`config.mk`:
```
export PLATFORM = ihp-sg13g2
export DESIGN_NAME = stream_demux
export DESIGN_NICKNAME = d
export VERILOG_FILES = /design/src/rtl/stream_demux.sv
export SDC_FILE = /design/constraint.sdc
export NUM_CORES = 1
export LEC_CHECK = 0
export ABC_CLOCK_PERIOD_IN_PS = 800
export BUFFER_PORTS_ARGS = -buffer_cell sg13g2_buf_2
export CELL_PAD_IN_SITES_DETAIL_PLACEMENT = 2
export CELL_PAD_IN_SITES_GLOBAL_PLACEMENT = 2
export CORE_AREA = 18 18 86 89
export CTS_CLUSTER_DIAMETER = 30
export DETAILED_ROUTE_END_ITERATION = 7
export DIE_AREA = 0 0 104 107
export PLACE_DENSITY = 0.81
export SLEW_MARGIN = 10
export SYNTH_ARGS = -nofsm -noshare
export SYNTH_HDL_FRONTEND = slang
export SYNTH_SLANG_ARGS = --single-unit
```
`constraint.sdc`:
```
create_clock -name clk -period 0.8 [get_ports clk]
set_input_delay 0 -clock clk [delete_from_list [all_inputs] [get_ports clk]]
set_output_delay 0 -clock clk [all_outputs]
set_load 0.02 [all_outputs]
```
`src/rtl/stream_demux.sv`:
```
// Two-way stream demultiplexer: each input word goes to a one-entry skid-free register on channel s.
// Optional per-channel output transfer counters are enabled by defining STREAM_DEMUX_CNT_EN.
module stream_demux #(
  parameter int WIDTH = 8
) (
  input  logic             clk,
  input  logic             rst_n,
  input  logic             s,
  input  logic             i_valid,
  output logic             i_ready,
  input  logic [WIDTH-1:0] i_data,
  output logic             o0_valid,
  input  logic             o0_ready,
  output logic [WIDTH-1:0] o0_data,
  output logic             o1_valid,
  input  logic             o1_ready,
  output logic [WIDTH-1:0] o1_data
`ifdef STREAM_DEMUX_CNT_EN
  ,
  output logic [7:0]       o0_cnt,
  output logic [7:0]       o1_cnt
`endif
);

  typedef enum logic {EMPTY = 1'b0, FULL = 1'b1} state_t;

  logic [1:0]       out_ready;
  logic [1:0]       ch_valid;
  logic [1:0]       load;
  logic [1:0]       drain;
  logic [WIDTH-1:0] ch_data [2];
  logic             in_xfer;

  assign out_ready = {o1_ready, o0_ready};

  // A FULL channel whose sink is ready can drain and refill in the same cycle.
  assign i_ready = rst_n && (!ch_valid[s] || out_ready[s]);
  assign in_xfer = i_valid && i_ready;

  generate
    for (genvar gi = 0; gi < 2; gi++) begin : g_ch
      state_t           state_reg;
      logic [WIDTH-1:0] data_reg;

      assign load[gi]  = in_xfer && (int'(s) == gi);
      assign drain[gi] = (state_reg == FULL) && out_ready[gi];

      always_ff @(posedge clk or negedge rst_n) begin
        if (!rst_n) begin
          state_reg <= EMPTY;
          data_reg  <= '0;
        end else begin
          case (state_reg)
            EMPTY: begin
              if (load[gi]) begin
                state_reg <= FULL;
                data_reg  <= i_data;
              end
            end
            FULL: begin
              if (load[gi]) begin
                data_reg <= i_data;
              end else if (drain[gi]) begin
                state_reg <= EMPTY;
              end
            end
            default: state_reg <= EMPTY;
          endcase
        end
      end

      assign ch_valid[gi] = (state_reg == FULL);
      assign ch_data[gi]  = data_reg;
    end
  endgenerate

  assign o0_valid = ch_valid[0];
  assign o0_data  = ch_data[0];
  assign o1_valid = ch_valid[1];
  assign o1_data  = ch_data[1];

`ifdef STREAM_DEMUX_CNT_EN
  logic [7:0] cnt [2];

  generate
    for (genvar gi = 0; gi < 2; gi++) begin : g_cnt
      logic [7:0] cnt_reg;

      // Free-running modulo-256 count of words delivered on this channel.
      always_ff @(posedge clk or negedge rst_n) begin
        if (!rst_n) begin
          cnt_reg <= 8'd0;
        end else if (drain[gi]) begin
          cnt_reg <= cnt_reg + 8'd1;
        end
      end

      assign cnt[gi] = cnt_reg;
    end
  endgenerate

  assign o0_cnt = cnt[0];
  assign o1_cnt = cnt[1];
`endif

endmodule

```
==> results of run 1 <==
[registers in the layout, summed over array words and instances, names as in the netlist]
| name | cells |
|---|---|
| o0_valid | 1 |
| o1_valid | 1 |
| o1_data | 8 |
| o0_data | 8 |
[cells in the mapped netlist]
cell,n
buf_2,1
dfrbpq_1,18
or2_2,1
nor2_1,1
nand2b_1,1
and4_1,1
mux2_1,16
nor2b_2,1
nor3_1,1
nor3_2,1
nand2_1,1
inv_1,2
and2_1,1
o21ai_1,1
[layout make-up]
cell class	count	area share
sequential	18	0.471
clock buffer	6	0.0280
inverter	2	0.00579
multi-input combinational	26	0.217
clock inverter	2	0.00579
timing repair buffer	48	0.272
[per-stage QoR]
step / util / power (mW) / hold WS (ps) / cell area [sq um] / setup slack (ps)
after detailed placement: 0.357 / 1.92 / 194 / 1650 / -38.3
after CTS: 0.390 / 2.28 / 0.507 / 1800 / -30.1
after global routing: 0.408 / 2.37 / 4.97 / 1880 / -56.7
after floorplan: - / 1.70 / 90.9 / 1320 / -89.1
final: 0.408 / 2.27 / 11.5 / 1880 / -13.7
after global placement: 0.357 / 1.90 / 191 / 1650 / -32.2
[critical path, cell delays in order, from the launching register on]
cell      delay [ps]
dfrbpq_2         200
nor2b_2           90
nor3_2           110
buf_4            150
mux2_1           160
[power by group through the flow]
stage / registers (mW) / logic [mW] / clock network (mW)
after global placement: 1.50 / 0.409 / 0
after CTS: 1.48 / 0.436 / 0.359
after floorplan: 1.59 / 0.117 / 0
after detailed placement: 1.50 / 0.419 / 0
final: 1.48 / 0.445 / 0.345
after global routing: 1.49 / 0.481 / 0.398
[per-layer routing]
layer	track usage	wire length (um)	vias to the layer above
Metal1	-	-	287
Metal3	0.0703	1400	5
Metal4	0	32	0
Metal2	0.0993	1590	250
Metal5	0	0	-
[path summary, 6_finish.rpt]
check,end,cells after the start
worst max-delay path,o0_data[1],4
worst min-delay path,o0_data[2],2
worst max register to register,o0_data[1],4
worst min register to register,o1_data[2],1
max in group asynchronous,o0_data[1],3
min in group asynchronous,o0_data[0],2
[cells by family after synthesis]
group | share of synthesized area
buffers and inverters | 0.0154
DFF | 0.680
AOI/OAI and AO/OA | 0.00699
muxes | 0.224
and+or+nand+nor | 0.0741
[timing repair]
action	4_1_cts	5_1_grt
setup buffers	0	1
endpoints found under the setup margin	17	17
hold buffers	4	3
gates resized for setup	4	4
pin swaps	1	1
endpoints found under the hold margin	6	6
==> results.yml, run 1 <==
layout:
  layout_commonest_cell: "buf_2"
  num-fill-cells: 303
  n_antenna_cell: 0
  layout-drive-gt1-share: 0.480
  fin_cells: 102
  synthToLayoutAreaGrowth_pct: 44.9
  seq_area_sq_um: 885
  multi_input_area_sq_um: 408
  final_cell_mix: "38 x buf_2, 16 x mux2_1, 16 x dfrbpq_1"
  nNetsFinal: 115
sta:
  finalSetupTns_ps: -70.6
  fanout_violations: 0
  hold_violations: 0
  slew_violations: 0
  fin_ws_ps: -13.7
  worst_pin_slew_ps: 215
  setup_viol: 8
  period_minus_slack_ps: 814
  fmax_mhz: 1230
  timing.final.crit_share: 1.02
  slew_headroom: 0.914
  finClkSkew_ps: 4.81
  rsz0062_at_grt: "true"
routing:
  wl_um: 3030
  drtAntennaViolNets: 0
  wl_per_cell_um: 29.7
  drcViolationCount: 0
  drt-vias-per-instance: 5.31
  firstDrtPassIters: 4
  dr_total_vias: 542
  dr.first_iter.drc_count: 8
floorplanning:
  dieArea_sq_um: 11100
  taps: 0
  start_util: 0.282
  fp.dieH_um: 107
  placementRows: 18
  core_sq_um: 4600
  die_w_um: 104
  ioPinCount: 33
power_and_ir_drop:
  p_switching_mw: 0.471
  p_leak_nw: 179
  power_frac_comb: 0.196
  intPower_mw: 1.80
  powerDensity_nw_per_um2: 1210
  max-vdd-ir-drop_mv: 4.96
  clockPowerShare: 0.152
  switching_share: 0.208
  seq_power_share: 0.652
yosys:
  synth.distinct_cells: 14
  synth_nets: 61
  synth_area_sq_um: 1300
  ys.warnings.count: 1
  synth-seq-cells: 18
  synth_cells: 47
  yosysTopAreaCellShare: 0.680
  yosysTopAreaCell: "dfrbpq_1"
  yosysSeqAreaShare: 0.680
  synth.avg_cell_area_sq_um: 27.6
  synthTopCellsByArea: "dfrbpq_1 68%, mux2_1 22%, nor3_2 1.3%"
placed_design:
  port_buffers: 32
  dp.cells: 86
  dp_hpwl_um: 2420
  gp_congestion: 0.510
setup_path:
  critPathArrivalTime_ps: 890
  crit_path_end_kind: "register"
  critical_path_required_ps: 880
  crit_type: "reg -> reg"
  start_kind: "register"
  r2r_slack_ps: -10
  startpoint: "o0_valid"
  r2r_start: "o0_valid"
  crit_path_max_fanout: 6
job:
  drv_cap: 0
clocking:
  cts_max_level: 2
  cts.clk_slew.worst_paths_ps: 60
  cts_tree: "built"
  cts_root_buffer: "buf_2"
  clk_latency_ps: 190
  cts_sinks: 18
  numCtsBuffers: 5
  cts.path.max_buffers: 2
grt:
  grt_pass1_vias: 661
  antenna_found_initial: 0
  grt_pass1_wl_um: 4690
  grt_max_degree: 9
  grt_usage: 0.0414
  grt.overflow.total: 0
status:
  outcome: "finished with violations"
  violations: "negative setup slack"
min_path:
  hold_start: "i_data[2]"
  hp-class: "in -> reg"
Note: power is estimated with default switching activity, not from simulation.
==> inputs of run 2 (changes only) <==
Settings changed: SETUP_SLACK_MARGIN set to 0.05.
==> results.yml, run 2 (synthesized netlist as in run 1, its figures left out) <==
status:
  outcome: "finished with violations"
  violations: "negative setup slack"
sta:
  period_minus_slack_ps: 867
  worst_pin_slew_ps: 232
  slew_headroom: 0.907
  finClkSkew_ps: 7.70
  slew_violations: 0
  whs_ps: 61.4
  fmax_mhz: 1150
  setup_viol: 16
  hold_violations: 0
  fanout_violations: 0
  timing.final.crit_share: 1.08
  fin_ws_ps: -67.0
  rsz0062_at_grt: "true"
setup_path:
  start_kind: "register"
  crit_path_end_kind: "register"
  crit_path_max_fanout: 7
  reg2reg_depth: 4
  r2r_end: "o0_data[0]"
  r2r_start: "o0_valid"
  critical_path_required_ps: 870
  crit_type: "reg -> reg"
  critPathArrivalTime_ps: 930
  r2r_slack_ps: -70
floorplanning:
  placementRows: 18
  die_w_um: 104
  dieArea_sq_um: 11100
  fp.dieH_um: 107
  start_util: 0.282
  taps: 0
  core_sq_um: 4600
  ioPinCount: 33
power_and_ir_drop:
  clockPowerShare: 0.152
  seq_power_share: 0.647
  switching_share: 0.209
  p_switching_mw: 0.478
  p_total_mw: 2.29
  powerDensity_nw_per_um2: 1170
  p_leak_nw: 178
  intPower_mw: 1.81
  power_frac_comb: 0.201
  max-vdd-ir-drop_mv: 5.22
clocking:
  cts_max_level: 2
  clk_latency_ps: 190
  numCtsBuffers: 5
  cts_tree: "built"
  cts.clk_slew.worst_paths_ps: 60
  cts.path.max_buffers: 2
  cts_sinks: 18
  cts_root_buffer: "buf_2"
grt:
  grt_usage: 0.0400
  antenna_found_initial: 0
  grt_pass1_wl_um: 4420
  grt_max_degree: 9
  grt.overflow.total: 0
  grt_pass1_vias: 617
layout:
  n_antenna_cell: 0
  final_cell_mix: "39 x buf_2, 16 x mux2_1, 16 x dfrbpq_1"
  layout-drive-gt1-share: 0.450
  layout_commonest_cell: "buf_2"
  nNetsFinal: 122
  synthToLayoutAreaGrowth_pct: 50.9
routing:
  dr_total_vias: 564
  wl_per_cell_um: 28.8
  firstDrtPassIters: 4
  wl_um: 3140
  dr.first_iter.drc_count: 28
  drt-vias-per-instance: 5.17
  drtAntennaViolNets: 0
  drcViolationCount: 0
placed_design:
  dp_hpwl_um: 2380
  gp_congestion: 0.532
  port_buffers: 32
min_path:
  hp-class: "in -> reg"
  hold_end: "o1_valid"
  hold_start: "s"
  hold_path_depth: 3
job:
  drv_cap: 0
run 2: changes by cell type in the layout (fill, tap and decap cells not counted), sizes merged:
| cell | before | now |
|---|---|---|
| buf | 47 | 51 |
| dlygate4sd3 | 7 | 10 |
run 2: worst max-delay path by stage:
stage / from / end / slack, ps
after floorplan: o0_valid / o0_data[0] / -90
after global placement: o1_valid / o1_data[3] / 20
after detailed placement: o0_valid / o0_data[0] / -20
after CTS: o0_valid / o0_data[0] / -40
after global routing: o1_valid / o1_data[3] / -110
final: o0_valid / o0_data[0] / -70
run 2: power by group through the flow:
stage                     Clock [mW]  Sequential, mW  Combinational (mW)
after floorplan                    0            1.59               0.117
after global placement             0            1.50               0.413
after detailed placement           0            1.50               0.421
after CTS                      0.359            1.48               0.439
after global routing           0.404            1.49               0.495
final                          0.348            1.48               0.459
run 2: layer usage:
| metal | share of wire | up-vias | GRT usage | wire length [um] |
|---|---|---|---|---|
| Metal4 | 0.0061 | 2 | 0 | 19 |
| Metal5 | 0.00064 | - | 0 | 2 |
| Metal3 | 0.47 | 5 | 0.0683 | 1460 |
| Metal2 | 0.53 | 257 | 0.0957 | 1650 |
| Metal1 | - | 300 | - | - |
run 2: layout make-up:
type,count,area (sq um)
Clock buffer,6,52.6
Fill cell,301,2650
Clock inverter,2,10.9
Inverter,2,10.9
Sequential cell,18,885
Multi-Input combinational cell,26,406
Timing Repair Buffer,55,591
run 2: per-stage QoR:
stage,TNS [ps],area (sq um),worst slack (ps),utilization,instances
after floorplan,-740,1320,-89.1,-,47
after global placement,0,1650,21.6,0.359,85
after detailed placement,-99.8,1650,-22.9,0.359,85
after CTS,-230,1810,-36.1,0.392,99
after global routing,-1320,1960,-111,0.425,109
final,-640,1960,-67.0,0.425,109
run 2: repair_timing:
item,4_1_cts,5_1_grt
pin swaps,2,1
endpoints found under the hold margin,4,12
setup endpoints to repair,18,18
gates cloned,0,0
resized for setup,4,3
setup buffers,3,3
hold buffers,3,7
run 2: worst max-delay path, cell delays in order (launching register included):
cell      delay [ps]
dfrbpq_2         190
nor2b_2           90
nor3_2           160
buf_8            130
mux2_1           160
